==> config.mk <==
export PLATFORM = asap7
export DESIGN_NAME = mem_access_unit_flat
export DESIGN_NICKNAME = d
export VERILOG_FILES = /design/src/rtl/mem_access_unit_if.sv /design/src/rtl/mem_access_unit.sv /design/src/flat_wrapper.sv
export SDC_FILE = /design/constraint.sdc
export NUM_CORES = 1
export LEC_CHECK = 0
export BUFFER_PORTS_ARGS = -buffer_cell BUFx2_ASAP7_75t_R
export CAP_MARGIN = 15
export CELL_PAD_IN_SITES_DETAIL_PLACEMENT = 0
export CELL_PAD_IN_SITES_GLOBAL_PLACEMENT = 1
export CORE_MARGIN = 0.75
export CORE_UTILIZATION = 43
export CORNER = BC
export DETAILED_ROUTE_END_ITERATION = 8
export HOLD_SLACK_MARGIN = 2.0
export MAX_ROUTING_LAYER = M5
export PLACE_DENSITY_LB_ADDON = 0.12
export SYNTH_ARGS = -nofsm -noshare
export SYNTH_HDL_FRONTEND = slang
export SYNTH_SLANG_ARGS = --single-unit
==> constraint.sdc <==
# times in ps, capacitances in fF
create_clock -name clk -period 250 [get_ports clk]
set_clock_uncertainty 15 [all_clocks]
set_input_delay 25 -clock clk [delete_from_list [all_inputs] [get_ports clk]]
set_output_delay 25 -clock clk [all_outputs]
set_load 0.5 [all_outputs]
==> src/rtl/mem_access_unit_if.sv <==
// Request/response handshake and data_memory port of the load/store front-end.
interface mem_access_unit_if;
    logic        req_valid;
    logic        req_ready;
    logic        req_we;
    logic [1:0]  req_size;
    logic        req_unsigned;
    logic [31:0] req_addr;
    logic [31:0] req_wdata;
    logic        rsp_valid;
    logic [31:0] rsp_rdata;
    logic        rsp_err;
    logic        memread;
    logic        memwrite;
    logic [31:0] mem_address;
    logic [31:0] mem_wdata;
    logic [31:0] mem_rdata;

    // Unit side: serves requests, drives the memory port.
    modport slave (
        input  req_valid, req_we, req_size, req_unsigned, req_addr, req_wdata, mem_rdata,
        output req_ready, rsp_valid, rsp_rdata, rsp_err, memread, memwrite, mem_address,
        mem_wdata
    );

    // Environment side: execute stage plus data_memory.
    modport master (
        output req_valid, req_we, req_size, req_unsigned, req_addr, req_wdata, mem_rdata,
        input  req_ready, rsp_valid, rsp_rdata, rsp_err, memread, memwrite, mem_address,
        mem_wdata
    );
endinterface

==> src/rtl/mem_access_unit.sv <==
// Load/store front-end for a word-only data_memory: sub-word stores via
// read-modify-write, sub-word loads with sign/zero extension. One request in flight.
module mem_access_unit #(
    parameter int unsigned MEM_WORDS = 32,
    parameter int unsigned IDX_W     = 5
) (
    input logic              clk,
    input logic              rst_n,
    mem_access_unit_if.slave bus
);
    typedef enum logic [2:0] {StIdle, StRd, StCap, StMerge, StWr, StResp} state_e;

    localparam logic [1:0]  SzByte    = 2'b00;
    localparam logic [1:0]  SzHalf    = 2'b01;
    localparam logic [1:0]  SzWord    = 2'b10;
    localparam logic [31:0] AddrLimit = 32'(4 * MEM_WORDS);

    state_e             state_q, state_d;
    logic               we_q;
    logic [1:0]         size_q;
    logic               uns_q;
    logic [IDX_W+1:0]   addr_q;
    logic [31:0]        wdata_q;
    logic [31:0]        merge_q;
    logic [31:0]        rsp_rdata_q;
    logic               rsp_err_q;

    logic               accept;
    logic               req_err;
    logic [4:0]         shamt;
    logic [31:0]        mem_index;
    logic [31:0]        rd_shifted;
    logic [31:0]        load_ext;
    logic [31:0]        lane_mask;
    logic [31:0]        merge_d;
    logic               req_ready;
    logic               memread;
    logic               memwrite;
    logic [31:0]        mem_address;
    logic [31:0]        mem_wdata;
    logic               rsp_valid;

    assign accept    = bus.req_valid && (state_q == StIdle);
    assign shamt     = {addr_q[1:0], 3'b000};
    assign mem_index = {{(32 - IDX_W){1'b0}}, addr_q[IDX_W+1:2]};

    // Reject illegal size, misalignment and out-of-range addresses before touching memory.
    always_comb begin
        req_err = (bus.req_size == 2'b11)
                | ((bus.req_size == SzHalf) && bus.req_addr[0])
                | ((bus.req_size == SzWord) && (bus.req_addr[1:0] != 2'b00))
                | (bus.req_addr >= AddrLimit);
    end

    // Lane alignment: extend the addressed lane for loads, splice it in for stores.
    always_comb begin
        rd_shifted = bus.mem_rdata >> shamt;
        load_ext   = rd_shifted;
        lane_mask  = 32'hFFFF_FFFF;
        case (size_q)
            SzByte: begin
                load_ext  = uns_q ? {24'h0, rd_shifted[7:0]}
                                  : {{24{rd_shifted[7]}}, rd_shifted[7:0]};
                lane_mask = 32'h0000_00FF;
            end
            SzHalf: begin
                load_ext  = uns_q ? {16'h0, rd_shifted[15:0]}
                                  : {{16{rd_shifted[15]}}, rd_shifted[15:0]};
                lane_mask = 32'h0000_FFFF;
            end
            default: ;
        endcase
        merge_d = (bus.mem_rdata & ~(lane_mask << shamt)) | ((wdata_q & lane_mask) << shamt);
    end

    // Next state and state-decoded outputs; memory port is zero outside RD/WR.
    always_comb begin
        state_d     = state_q;
        req_ready   = 1'b0;
        memread     = 1'b0;
        memwrite    = 1'b0;
        mem_address = 32'h0;
        mem_wdata   = 32'h0;
        rsp_valid   = 1'b0;
        case (state_q)
            StIdle: begin
                req_ready = 1'b1;
                if (bus.req_valid) begin
                    if (req_err) begin
                        state_d = StResp;
                    end else if (bus.req_we && (bus.req_size == SzWord)) begin
                        state_d = StWr;
                    end else begin
                        state_d = StRd;
                    end
                end
            end
            StRd: begin
                memread     = 1'b1;
                mem_address = mem_index;
                state_d     = we_q ? StMerge : StCap;
            end
            StCap:   state_d = StResp;
            StMerge: state_d = StWr;
            StWr: begin
                memwrite    = 1'b1;
                mem_address = mem_index;
                mem_wdata   = (size_q == SzWord) ? wdata_q : merge_q;
                state_d     = StResp;
            end
            StResp: begin
                rsp_valid = 1'b1;
                state_d   = StIdle;
            end
            default: state_d = StIdle;
        endcase
    end

    // State register.
    always_ff @(posedge clk or negedge rst_n) begin
        if (!rst_n) state_q <= StIdle;
        else        state_q <= state_d;
    end

    // Capture request fields on accept; they stay put for the whole transaction.
    always_ff @(posedge clk or negedge rst_n) begin
        if (!rst_n) begin
            we_q    <= 1'b0;
            size_q  <= 2'b00;
            uns_q   <= 1'b0;
            addr_q  <= '0;
            wdata_q <= 32'h0;
        end else if (accept) begin
            we_q    <= bus.req_we;
            size_q  <= bus.req_size;
            uns_q   <= bus.req_unsigned;
            addr_q  <= bus.req_addr[IDX_W+1:0];
            wdata_q <= bus.req_wdata;
        end
    end

    // Merged word for sub-word stores, built from the read-back data.
    always_ff @(posedge clk or negedge rst_n) begin
        if (!rst_n)                 merge_q <= 32'h0;
        else if (state_q == StMerge) merge_q <= merge_d;
    end

    // Response registers update only on entry to RESP and hold until the next one.
    always_ff @(posedge clk or negedge rst_n) begin
        if (!rst_n) begin
            rsp_rdata_q <= 32'h0;
            rsp_err_q   <= 1'b0;
        end else if (state_d == StResp) begin
            rsp_err_q   <= (state_q == StIdle);
            rsp_rdata_q <= (state_q == StCap) ? load_ext : 32'h0;
        end
    end

    assign bus.req_ready   = req_ready;
    assign bus.memread     = memread;
    assign bus.memwrite    = memwrite;
    assign bus.mem_address = mem_address;
    assign bus.mem_wdata   = mem_wdata;
    assign bus.rsp_valid   = rsp_valid;
    assign bus.rsp_rdata   = rsp_rdata_q;
    assign bus.rsp_err     = rsp_err_q;
endmodule
==> src/flat_wrapper.sv <==
// flat-port wrapper written by rule: the top's interface ports become plain ports
module mem_access_unit_flat 
#(
    parameter int unsigned MEM_WORDS = 32,
    parameter int unsigned IDX_W     = 5
)
  (clk, rst_n, bus_req_valid, bus_req_we, bus_req_size, bus_req_unsigned, bus_req_addr, bus_req_wdata, bus_mem_rdata, bus_req_ready, bus_rsp_valid, bus_rsp_rdata, bus_rsp_err, bus_memread, bus_memwrite, bus_mem_address, bus_mem_wdata);
  mem_access_unit_if bus_i ();
  input logic clk;
  input logic rst_n;
  input wire logic [$bits(bus_i.req_valid)-1:0] bus_req_valid;
  input wire logic [$bits(bus_i.req_we)-1:0] bus_req_we;
  input wire logic [$bits(bus_i.req_size)-1:0] bus_req_size;
  input wire logic [$bits(bus_i.req_unsigned)-1:0] bus_req_unsigned;
  input wire logic [$bits(bus_i.req_addr)-1:0] bus_req_addr;
  input wire logic [$bits(bus_i.req_wdata)-1:0] bus_req_wdata;
  input wire logic [$bits(bus_i.mem_rdata)-1:0] bus_mem_rdata;
  output wire logic [$bits(bus_i.req_ready)-1:0] bus_req_ready;
  output wire logic [$bits(bus_i.rsp_valid)-1:0] bus_rsp_valid;
  output wire logic [$bits(bus_i.rsp_rdata)-1:0] bus_rsp_rdata;
  output wire logic [$bits(bus_i.rsp_err)-1:0] bus_rsp_err;
  output wire logic [$bits(bus_i.memread)-1:0] bus_memread;
  output wire logic [$bits(bus_i.memwrite)-1:0] bus_memwrite;
  output wire logic [$bits(bus_i.mem_address)-1:0] bus_mem_address;
  output wire logic [$bits(bus_i.mem_wdata)-1:0] bus_mem_wdata;
  assign bus_i.req_valid = bus_req_valid;
  assign bus_i.req_we = bus_req_we;
  assign bus_i.req_size = bus_req_size;
  assign bus_i.req_unsigned = bus_req_unsigned;
  assign bus_i.req_addr = bus_req_addr;
  assign bus_i.req_wdata = bus_req_wdata;
  assign bus_i.mem_rdata = bus_mem_rdata;
  assign bus_req_ready = bus_i.req_ready;
  assign bus_rsp_valid = bus_i.rsp_valid;
  assign bus_rsp_rdata = bus_i.rsp_rdata;
  assign bus_rsp_err = bus_i.rsp_err;
  assign bus_memread = bus_i.memread;
  assign bus_memwrite = bus_i.memwrite;
  assign bus_mem_address = bus_i.mem_address;
  assign bus_mem_wdata = bus_i.mem_wdata;
  mem_access_unit #(.MEM_WORDS(MEM_WORDS), .IDX_W(IDX_W)) u_core (.clk(clk), .rst_n(rst_n), .bus(bus_i));
endmodule
==> insert_results.sql, run 1 <==
INSERT INTO impl_metrics (metric_group, metric, value, unit) VALUES
('sta', 'number_of_pins_exceeding_their_max_slew_limit_in_the_final_report', '0', ''),
('detailed_routing', 'routedLengthm2', '1140', 'um'),
('yosys', 'async_reset_ff_share', '100', '%'),
('sta', 'period_share', '98.4', '%'),
('worst_setup_path', 'crit_path_end_kind', 'primary output', ''),
('yosys', 'synth_largest_area_cell', 'DFFASRHQNx1_ASAP7_75t_R', ''),
('grt', 'gr-usage-m2', '29.5', '%'),
('clock_tree', 'cts_buffer_depth', '2', ''),
('die', 'core-area', '233', 'um2'),
('clock_tree', 'cts-buffers-inserted', '9', ''),
('pwr', 'power_leakage', '74.1', 'nW'),
('grt', 'grt_start_max_net_pins', '53', ''),
('outcome', 'outcome', 'complete, no violations', ''),
('worst_setup_path', 'timing.critical_path.fanout_max', '8', ''),
('sta', 'grt_setup_unrepaired', 'true', ''),
('clock_tree', 'cts_tree', 'built', ''),
('detailed_routing', 'final_antenna_net_count', '0', ''),
('layout', 'area_growth_from_synthesis_to_layout', '39.0', '%'),
('detailed_routing', 'routed-wl-m3', '1420', 'um'),
('pwr', 'ir_drop', '0.0110', 'V'),
('grt', 'use_m3', '23.4', '%'),
('yosys', 'post_synth_inst_count', '763', ''),
('place', 'place.port_buffers', '176', ''),
('yosys', 'synth.most_common_cell', 'DFFASRHQNx1_ASAP7_75t_R', ''),
('yosys', 'ys_dominant_reg_cell', 'DFFASRHQNx1_ASAP7_75t_R', ''),
('yosys', 'synthTopCellsByCount', 'DFFASRHQNx1_ASAP7_75t_R (111), AO21x1_ASAP7_75t_R (91), INVx1_ASAP7_75t_R (78)', ''),
('clock_tree', 'clock_tree.root_cell', 'BUFx4_ASAP7_75t_R', ''),
('die', 'fp-row-count', '56', ''),
('worst_setup_path', 'reg2regPathDepth', '7', ''),
('yosys', 'mappedNetlistArea', '102', 'um2'),
('grt', 'via_count_of_the_first_global_routing_pass', '8521', ''),
('grt', 'grt_busiest_layer', 'M2', ''),
('sta', 'worst_hold_slack', '3.42', 'ps'),
('sta', 'timing_worst_slew_pin_value', '103', 'ps'),
('sta', 'relSlewSlack', '67.7', '%'),
('yosys', 'syn_area_per_cell', '0.134', 'um2'),
('layout', 'fillCellCount', '1343', ''),
('die', 'num_io_pins', '204', ''),
('worst_setup_path', 'timing_worst_setup_path_type', 'flip-flop to primary output', ''),
('die', 'start_util', '43.9', '%'),
('grt', 'gr-usage-m4', '2.85', '%'),
('detailed_routing', 'num_vias', '9539', ''),
('run', 'cap_viol_max_count', '0', ''),
('layout', 'layout-drive-gt1-share', '47.1', '%'),
('detailed_routing', 'via_per_inst', '6.90', ''),
('detailed_routing', 'firstDrtPassIters', '4', ''),
('yosys', 'synth_top_area_cells', 'DFFASRHQNx1_ASAP7_75t_R (41%), AO21x1_ASAP7_75t_R (7.8%), NAND2x1_ASAP7_75t_R (5.4%)', ''),
('yosys', 'ys_warn_count', '1', ''),
('yosys', 'synth_top_cell_area_share', '41.2', '%'),
('grt', 'global_route.overflow_total', '0', ''),
('yosys', 'yosys_register_bits', '111', ''),
('place', 'placed_cells_incl_taps', '1121', ''),
('worst_setup_path', 'timing.rr.start', 'u_core.state_q[1]', ''),
('sta', 'period_needed', '246', 'ps'),
('grt', 'first_pass_grt_wire_length', '4350', 'um'),
('die', 'design.die.area', '286', 'um2'),
('clock_tree', 'clk-insertion-delay-late', '54', 'ps'),
('worst_setup_path', 'crit_path_start', 'u_core.size_q[1]', ''),
('detailed_routing', 'routed_wl', '2980', 'um'),
('detailed_routing', 'detail_route.iter0.violations', '293', ''),
('hold_path', 'worst_hold_path_cells', '5', ''),
('detailed_routing', 'post_drt_wl_per_cell', '2.15', 'um'),
('hold_path', 'class_of_the_tightest_hold_or_removal_check', 'primary input to flip-flop', ''),
('worst_setup_path', 'cp-start-kind', 'flip-flop', ''),
('worst_setup_path', 'timing.critical_path.required', '210', 'ps'),
('sta', 'finalSetupViolCount', '0', ''),
('yosys', 'synth_sequential_area_ratio', '41.2', '%'),
('clock_tree', 'h-tree-depth', '3', ''),
('pwr', 'power_density', '32600', 'nW/um2'),
('sta', 'final_hold_viol_count', '0', ''),
('die', 'die_h', '16.9', 'um');
stage by stage:
stage | worst slack [ps] | power, mW | cell area (um2) | TNS, ps
after CTS | -2.95 | 4.50 | 140 | -36.1
after global placement | 24.3 | 3.85 | 120 | 0
after global routing | -2.80 | 4.78 | 142 | -36.0
after detailed placement | 21.5 | 3.85 | 120 | 0
final | 4.07 | 4.63 | 142 | 0
after floorplan | 43.2 | 3.36 | 108 | 0
worst max-delay path: stages (launching register included):
cell and delay, ps:
DFFASRHQNx1_ASAP7_75t_R 49, INVx2_ASAP7_75t_R 14, AND2x6_ASAP7_75t_R 22, BUFx6f_ASAP7_75t_R 19, NAND2x1_ASAP7_75t_R 7, OA211x2_ASAP7_75t_R 26, BUFx2_ASAP7_75t_R 13
placed cells by master, fill, tap and decap left out, types with 29 or more instances in the layout:
master                   netlist  final
NAND2x1_ASAP7_75t_R           63     62
NOR2x1_ASAP7_75t_R            45     44
AND2x2_ASAP7_75t_R            40     39
INVx1_ASAP7_75t_R             78     76
BUFx2_ASAP7_75t_R             73    398
OA211x2_ASAP7_75t_R           47     47
AO221x1_ASAP7_75t_R           29     29
DFFASRHQNx1_ASAP7_75t_R      111    111
TIEHIx1_ASAP7_75t_R            1    111
AO21x1_ASAP7_75t_R            91     91
AO32x1_ASAP7_75t_R            36     36
worst paths after layout:
check	to	slack (ps)
setup / recovery	bus_mem_wdata[5]	4
hold / removal	u_core.wdata_q[20]	3
setup reg to reg	u_core.wdata_q[14]	7
hold reg to reg	u_core.bus.rsp_err	23
max in group asynchronous	u_core.bus.rsp_rdata[13]	138
min in group asynchronous	u_core.wdata_q[15]	11
what timing repair did:
| action | 4_1_cts | 5_1_grt |
|---|---|---|
| hold endpoints to repair | 205 | 3 |
| cloned | 0 | 6 |
| setup buffers | 5 | 6 |
| hold buffers | 226 | 3 |
| pin swaps | 0 | 9 |
| setup endpoints to repair | 37 | 39 |
| gates resized for setup | 8 | 24 |
routing by layer:
layer  vias up  part of all wire, %
M7           -                    0
M5           0                  3.5
M4         132                   11
M3         754                   48
M2        5130                   38
M1        3523                    -
M6           0                    0
logic make-up after synthesis:
kind of cell	Yosys count	synth area share, %
other	2	0.0857
and+or+nand+nor	205	18.0
buffers and inverters	171	10.4
AOI/OAI and AO/OA	274	30.3
DFF	111	41.2
flip-flops by register name (all words and copies together) (netlist names):
register	count
u_core.state_q	3
u_core.we_q	1
u_core.uns_q	1
u_core.wdata_q	32
u_core.size_q	2
u_core.addr_q	7
u_core.bus.rsp_err	1
u_core.merge_q	32
u_core.bus.rsp_rdata	32
power breakdown:
group / internal (mW) / switching, mW / total (mW) / leakage (nW)
clock: 0.139 / 0.256 / 0.395 / 1.49
combinational: 1.45 / 1.32 / 2.77 / 60.0
sequential: 1.14 / 0.325 / 1.46 / 12.6
layout make-up:
class	count	area (um2)	area share (%)
repair buffers	446	34.7	24.4
clock inverters	6	1.28	0.905
well taps	112	3.27	2.30
multi-input cells	480	49.8	35.1
inverters	80	3.56	2.51
clock buffers	10	1.15	0.812
tie cells	138	6.04	4.26
flip-flops and latches	111	42.1	29.7
Note: power is estimated with default switching activity, not from simulation.
==> run 2, diff against run 1 <==
PLACE_DENSITY = 0.9   (was not set)
PLACE_DENSITY_LB_ADDON = not set   (was 0.12)
==> insert_results.sql, run 2 (same netlist as run 1, synthesis figures left out) <==
INSERT INTO impl_metrics (metric_group, metric, value, unit) VALUES
('detailed_routing', 'post_drt_wl_per_cell', '2.17', 'um'),
('detailed_routing', 'via_per_inst', '7.14', ''),
('die', 'design.die.area', '286', 'um2'),
('sta', 'timing_worst_slew_pin_value', '98.8', 'ps'),
('detailed_routing', 'final_antenna_net_count', '0', ''),
('pwr', 'power_density', '32900', 'nW/um2'),
('worst_setup_path', 'timing_worst_setup_path_type', 'flip-flop to primary output', ''),
('sta', 'final_hold_viol_count', '0', ''),
('place', 'gp_congestion', '0.629', ''),
('layout', 'final_design_area_no_fill', '138', 'um2'),
('detailed_routing', 'drcViolationCount', '0', ''),
('layout', 'layout-drive-gt1-share', '45.6', '%'),
('die', 'fp-row-count', '56', ''),
('pwr', 'ir_drop', '0.00979', 'V'),
('detailed_routing', 'num_vias', '9608', ''),
('sta', 'worst_hold_slack', '3.96', 'ps'),
('layout', 'mostFrequentLayoutCell', 'BUFx2_ASAP7_75t_R', ''),
('worst_setup_path', 'crit_path_end_kind', 'primary output', ''),
('sta', 'clock.fmax', '3950', 'MHz'),
('detailed_routing', 'routed_wl', '2930', 'um'),
('layout', 'number_of_inserted_diodes', '0', ''),
('place', 'detailedPlacementHpwl', '2050', 'um'),
('sta', 'period_share', '101', '%'),
('worst_setup_path', 'slowest_delay', '48', 'ps'),
('sta', 'number_of_pins_exceeding_their_max_slew_limit_in_the_final_report', '0', ''),
('worst_setup_path', 'critical_path.slowest_cell', 'DFFASRHQNx1_ASAP7_75t_R', ''),
('layout', 'fillCellCount', '1299', ''),
('layout', 'fin_nets', '1333', ''),
('place', 'place.port_buffers', '176', ''),
('sta', 'grt_setup_unrepaired', 'true', ''),
('clock_tree', 'clock_tree.root_cell', 'BUFx4_ASAP7_75t_R', ''),
('run', 'cap_viol_max_count', '0', ''),
('grt', 'grt_start_max_net_pins', '53', ''),
('die', 'start_util', '43.9', '%'),
('detailed_routing', 'firstDrtPassIters', '4', ''),
('die', 'die-width', '16.9', 'um'),
('worst_setup_path', 'cpLargestDelayFamily', 'flip-flops', ''),
('detailed_routing', 'detail_route.iter0.violations', '348', ''),
('die', 'num_io_pins', '204', ''),
('sta', 'finalSetupViolCount', '11', ''),
('layout', 'mostFrequentLayoutCells', 'BUFx2_ASAP7_75t_R (360), DFFASRHQNx1_ASAP7_75t_R (111), TIEHIx1_ASAP7_75t_R (111)', ''),
('sta', 'final_critical_path_setup_slack', '-3.16', 'ps'),
('place', 'post_dp_cell_area', '120', 'um2'),
('grt', 'global_route.overflow_total', '0', ''),
('outcome', 'violations', 'setup timing', ''),
('clock_tree', 'clk-insertion-delay-late', '52', 'ps'),
('sta', 'period_needed', '253', 'ps'),
('die', 'die_h', '16.9', 'um'),
('worst_setup_path', 'cp-start-kind', 'flip-flop', ''),
('place', 'pre_cts_slack', '11.3', 'ps'),
('clock_tree', 'cts.reportedPaths.clkPinSlew', '24', 'ps'),
('layout', 'area_growth_from_synthesis_to_layout', '35.2', '%'),
('sta', 'relSlewSlack', '69.1', '%'),
('clock_tree', 'cts_buffer_depth', '2', ''),
('grt', 'grt.total_usage', '15.9', '%'),
('worst_setup_path', 'crit_path_start', 'u_core.state_q[2]', ''),
('layout', 'layoutNonFillerInstCount', '1346', ''),
('hold_path', 'class_of_the_tightest_hold_or_removal_check', 'primary input to flip-flop', ''),
('pwr', 'power_leakage', '71.3', 'nW'),
('worst_setup_path', 'timing.critical_path.required', '210', 'ps'),
('clock_tree', 'clock_sinks', '111', ''),
('hold_path', 'min_from', 'bus_req_wdata[0]', ''),
('outcome', 'outcome', 'finished with violations', ''),
('worst_setup_path', 'cp_num_buf_inv', '3', ''),
('worst_setup_path', 'crit_chain', 'INVx2 > AND3x4 > BUFx12f > OA211x2 > BUFx3', ''),
('die', 'core-area', '233', 'um2'),
('worst_setup_path', 'worst_ep_arrival_time', '213', 'ps'),
('grt', 'first_pass_grt_wire_length', '4430', 'um'),
('clock_tree', 'cts_tree', 'built', ''),
('place', 'placed_cells_incl_taps', '1121', ''),
('clock_tree', 'h-tree-depth', '3', ''),
('worst_setup_path', 'timing.rr.start', 'u_core.state_q[0]', ''),
('grt', 'via_count_of_the_first_global_routing_pass', '8491', ''),
('clock_tree', 'cts-buffers-inserted', '9', ''),
('worst_setup_path', 'timing.critical_path.fanout_max', '34', '');
==> run 2: cell types whose count changed in the layout (fill, tap and decap cells not counted), moves of 2 or more <==
cell                before  now
BUFx3_ASAP7_75t_R       28   38
BUFx6f_ASAP7_75t_R      15    9
BUFx2_ASAP7_75t_R      398  360
AND2x6_ASAP7_75t_R       2    0
==> run 2: per-layer routing <==
metal  up-vias  track usage [%]  wire (um)
M1        3449                -          -
M2        5143             30.7       1050
M3         867             23.4       1380
M4         149             2.53        368
M5           0             3.62        124
M6           0                -          0
M7           -                -          0
==> run 2: power by group <==
| part | internal [mW] | total (mW) | switching [mW] | leakage (nW) |
|---|---|---|---|---|
| sequential | 1.14 | 1.46 | 0.320 | 12.6 |
| clock | 0.121 | 0.361 | 0.240 | 1.22 |
| combinational | 1.41 | 2.71 | 1.30 | 57.4 |
==> run 2: final cells by class <==
class | count | area, um2 | share of cell area, %
Multi-Input combinational cell | 479 | 49.6 | 36.0
Sequential cell | 111 | 42.1 | 30.5
Timing Repair Buffer | 411 | 31.6 | 22.9
Tie cell | 138 | 6.04 | 4.37
Inverter | 80 | 3.56 | 2.58
Tap cell | 112 | 3.27 | 2.37
Clock buffer | 10 | 1.09 | 0.793
Clock inverter | 5 | 0.700 | 0.507
==> run 2: what timing repair did <==
item / 4_1_cts / 5_1_grt
resized for setup: 8 / 27
pin swaps: 19 / 10
hold endpoints to repair: 117 / 2
gates cloned: 1 / 0
endpoints found under the setup margin: 37 / 37
setup buffers: 5 / 2
hold buffers: 200 / 2
==> run 2: worst paths after layout <==
| kind | end | slack, ps | depth (start not counted) |
|---|---|---|---|
| setup reg to reg | u_core.bus.rsp_rdata[4] | 4 | 7 |
| max in group asynchronous | u_core.bus.rsp_rdata[14] | 179 | 5 |
| min in group asynchronous | u_core.wdata_q[15] | 5 | 5 |
| hold / removal | u_core.wdata_q[0] | 4 | 5 |
| hold reg to reg | u_core.bus.rsp_err | 23 | 1 |
| setup / recovery | bus_mem_wdata[18] | -3 | 5 |
==> run 2: through the flow <==
| stage | power (mW) | setup TNS, ps | utilization (%) |
|---|---|---|---|
| after floorplan | 3.36 | 0 | - |
| after global placement | 3.81 | 0 | 51.5 |
| after detailed placement | 3.83 | 0 | 51.5 |
| after CTS | 4.44 | 0 | 58.9 |
| after global routing | 4.68 | -155 | 59.3 |
| final | 4.53 | -20.0 | 59.3 |
==> run 2: worst register-to-register path, stage delays in order, from the launching register on <==
cell and delay [ps]:
DFFASRHQNx1_ASAP7_75t_R 49, BUFx3_ASAP7_75t_R 17, BUFx3_ASAP7_75t_R 17, AOI21x1_ASAP7_75t_R 10
OR4x1_ASAP7_75t_R 28, AO21x1_ASAP7_75t_R 17, AO21x2_ASAP7_75t_R 38, AO32x1_ASAP7_75t_R 52
==> run 3, diff against run 2 <==
--- a/constraint.sdc
+++ b/constraint.sdc
@@ -4,3 +4,3 @@
 set_input_delay 25 -clock clk [delete_from_list [all_inputs] [get_ports clk]]
 set_output_delay 25 -clock clk [all_outputs]
-set_load 0.5 [all_outputs]
+set_load 5 [all_outputs]
==> insert_results.sql, run 3 (same netlist as run 1, synthesis figures left out) <==
INSERT INTO impl_metrics (metric_group, metric, value, unit) VALUES
('sta', 'period_needed', '249', 'ps'),
('worst_setup_path', 'timing.rr.start', 'u_core.state_q[0]', ''),
('detailed_routing', 'detail_route.iter0.violations', '436', ''),
('worst_setup_path', 'slowest_delay', '48', 'ps'),
('detailed_routing', 'final_antenna_net_count', '0', ''),
('clock_tree', 'cts_tree', 'built', ''),
('worst_setup_path', 'cp_num_buf_inv', '3', ''),
('pwr', 'power_leakage', '76.3', 'nW'),
('detailed_routing', 'via_per_inst', '7.06', ''),
('layout', 'mostFrequentLayoutCell', 'BUFx2_ASAP7_75t_R', ''),
('layout', 'final_design_area_no_fill', '142', 'um2'),
('detailed_routing', 'drcViolationCount', '0', ''),
('outcome', 'outcome', 'complete, no violations', ''),
('sta', 'final_critical_path_setup_slack', '0.587', 'ps'),
('grt', 'via_count_of_the_first_global_routing_pass', '8668', ''),
('die', 'die-width', '16.9', 'um'),
('clock_tree', 'clock_tree.root_cell', 'BUFx4_ASAP7_75t_R', ''),
('layout', 'layoutNonFillerInstCount', '1372', ''),
('worst_setup_path', 'crit_chain', 'INVx2 > AND2x6 > BUFx12f > NAND2x1 > OA211x2 > BUFx6f', ''),
('worst_setup_path', 'cpLargestDelayFamily', 'flip-flops', ''),
('hold_path', 'whs_endpoint', 'u_core.wdata_q[26]', ''),
('clock_tree', 'cts.reportedPaths.clkPinSlew', '25', 'ps'),
('die', 'start_util', '43.9', '%'),
('die', 'die_h', '16.9', 'um'),
('layout', 'layout-drive-gt1-share', '46.6', '%'),
('layout', 'mostFrequentLayoutCells', 'BUFx2_ASAP7_75t_R (358), DFFASRHQNx1_ASAP7_75t_R (111), TIEHIx1_ASAP7_75t_R (111)', ''),
('worst_setup_path', 'critical_path.slowest_cell', 'DFFASRHQNx1_ASAP7_75t_R', ''),
('worst_setup_path', 'timing.rr.end', 'u_core.wdata_q[12]', ''),
('grt', 'grt_start_max_net_pins', '53', ''),
('worst_setup_path', 'timing_worst_setup_path_type', 'flip-flop to primary output', ''),
('worst_setup_path', 'reg2reg_slack', '11', 'ps'),
('hold_path', 'worst_hold_path_cells', '5', ''),
('sta', 'relSlewSlack', '75.1', '%'),
('worst_setup_path', 'cp-start-kind', 'flip-flop', ''),
('die', 'core-area', '233', 'um2'),
('run', 'cap_viol_max_count', '0', ''),
('place', 'detailedPlacementHpwl', '2130', 'um'),
('worst_setup_path', 'worst_ep_arrival_time', '209', 'ps'),
('die', 'fp-row-count', '56', ''),
('sta', 'timing_worst_slew_pin_value', '79.8', 'ps'),
('clock_tree', 'h-tree-depth', '3', ''),
('worst_setup_path', 'crit_path_end_kind', 'primary output', ''),
('layout', 'number_of_inserted_diodes', '0', ''),
('grt', 'global_route.overflow_total', '0', ''),
('sta', 'grt_setup_unrepaired', 'true', ''),
('sta', 'number_of_pins_exceeding_their_max_slew_limit_in_the_final_report', '0', ''),
('die', 'design.die.area', '286', 'um2'),
('worst_setup_path', 'timing.critical_path.fanout_max', '6', ''),
('place', 'place.port_buffers', '176', ''),
('layout', 'fin_nets', '1358', ''),
('pwr', 'ir_drop', '0.0111', 'V'),
('pwr', 'power_density', '35400', 'nW/um2'),
('clock_tree', 'cts-buffers-inserted', '9', ''),
('place', 'post_dp_cell_area', '120', 'um2'),
('grt', 'grt.total_usage', '16.5', '%'),
('sta', 'finalSetupViolCount', '0', ''),
('clock_tree', 'clock_sinks', '111', ''),
('hold_path', 'min_from', 'bus_req_wdata[26]', ''),
('clock_tree', 'clk-insertion-delay-late', '52', 'ps'),
('detailed_routing', 'routed_wl', '3040', 'um'),
('grt', 'first_pass_grt_wire_length', '4540', 'um'),
('worst_setup_path', 'timing.critical_path.required', '210', 'ps'),
('place', 'pre_cts_slack', '6.92', 'ps'),
('die', 'num_io_pins', '204', ''),
('detailed_routing', 'num_vias', '9685', ''),
('sta', 'period_share', '99.8', '%'),
('sta', 'clock.fmax', '4010', 'MHz'),
('clock_tree', 'cts_buffer_depth', '2', ''),
('detailed_routing', 'firstDrtPassIters', '4', ''),
('place', 'gp_congestion', '0.632', ''),
('hold_path', 'class_of_the_tightest_hold_or_removal_check', 'primary input to flip-flop', ''),
('detailed_routing', 'post_drt_wl_per_cell', '2.22', 'um'),
('layout', 'area_growth_from_synthesis_to_layout', '39.3', '%'),
('place', 'placed_cells_incl_taps', '1128', ''),
('worst_setup_path', 'reg2regPathDepth', '7', ''),
('sta', 'final_hold_viol_count', '0', '');
[run 3: changes by cell type in the layout (fill, tap and decap cells not counted), sizes merged]
cell / change
AND2: +1
BUF: +25
[run 3: routing by layer]
layer | routed length [um] | vias up | share of wire, % | track usage (%)
M4 | 397 | 140 | 13 | 2.42
M6 | 0 | 0 | 0 | -
M1 | - | 3501 | - | -
M7 | 0 | - | 0 | -
M5 | 135 | 0 | 4.4 | 3.64
M2 | 1050 | 5123 | 35 | 31.0
M3 | 1460 | 921 | 48 | 24.9
[run 3: layout make-up]
cell class	count	area [um2]
well taps	112	3.27
fillers	1243	90.5
clock buffers	11	1.06
clock inverters	5	0.700
tie cells	138	6.04
multi-input cells	480	49.7
flip-flops and latches	111	42.1
inverters	80	3.56
repair buffers	435	35.8
[run 3: where the power goes]
| part | leakage (nW) | internal, mW | switching [mW] |
|---|---|---|---|
| combinational | 62.6 | 1.54 | 1.68 |
| clock | 1.16 | 0.114 | 0.242 |
| sequential | 12.6 | 1.14 | 0.326 |
| total | 76.3 | 2.79 | 2.25 |
[run 3: worst max path at each step]
stage	from	endpoint	slack, ps	cells past startpoint
6_report	u_core.size_q[1]	bus_mem_wdata[4]	0.6	6
3_5_place_dp	u_core.state_q[2]	bus_mem_address[4]	7	6
3_3_place_gp	u_core.state_q[2]	bus_mem_address[2]	12	6
5_1_grt	u_core.size_q[1]	bus_mem_wdata[4]	-5	6
4_1_cts	u_core.size_q[1]	bus_mem_wdata[18]	0.1	6
2_1_floorplan	u_core.size_q[1]	bus_mem_wdata[10]	35	6
[run 3: metrics by stage]
stage               setup TNS (ps)  util, %  hold WS [ps]  power [mW]
finish                           0     61.1          3.88        5.04
detailed placement               0     51.7          18.3        4.21
global placement                 0     51.7          17.7        4.19
CTS                              0     60.1          2.02        4.90
floorplan                        0        -         -6.90        3.70
global route                 -78.3     61.1          2.12        5.18
[run 3: worst reg2reg max path, stage delays in order (launching register included)]
cell and delay (ps):
DFFASRHQNx1_ASAP7_75t_R 49, BUFx3_ASAP7_75t_R 21, AND3x1_ASAP7_75t_R 37, AND2x4_ASAP7_75t_R 37, BUFx6f_ASAP7_75t_R 33, NOR2x1_ASAP7_75t_R 14
AO21x1_ASAP7_75t_R 19, BUFx2_ASAP7_75t_R 14
[run 3: what timing repair did]
action / in CTS / in global routing
hold endpoints to repair: 130 / 9
gates resized for setup: 53 / 58
setup endpoints to repair: 38 / 37
gates cloned: 6 / 1
hold buffers: 207 / 9
pin swaps: 13 / 6
setup buffers: 4 / 1
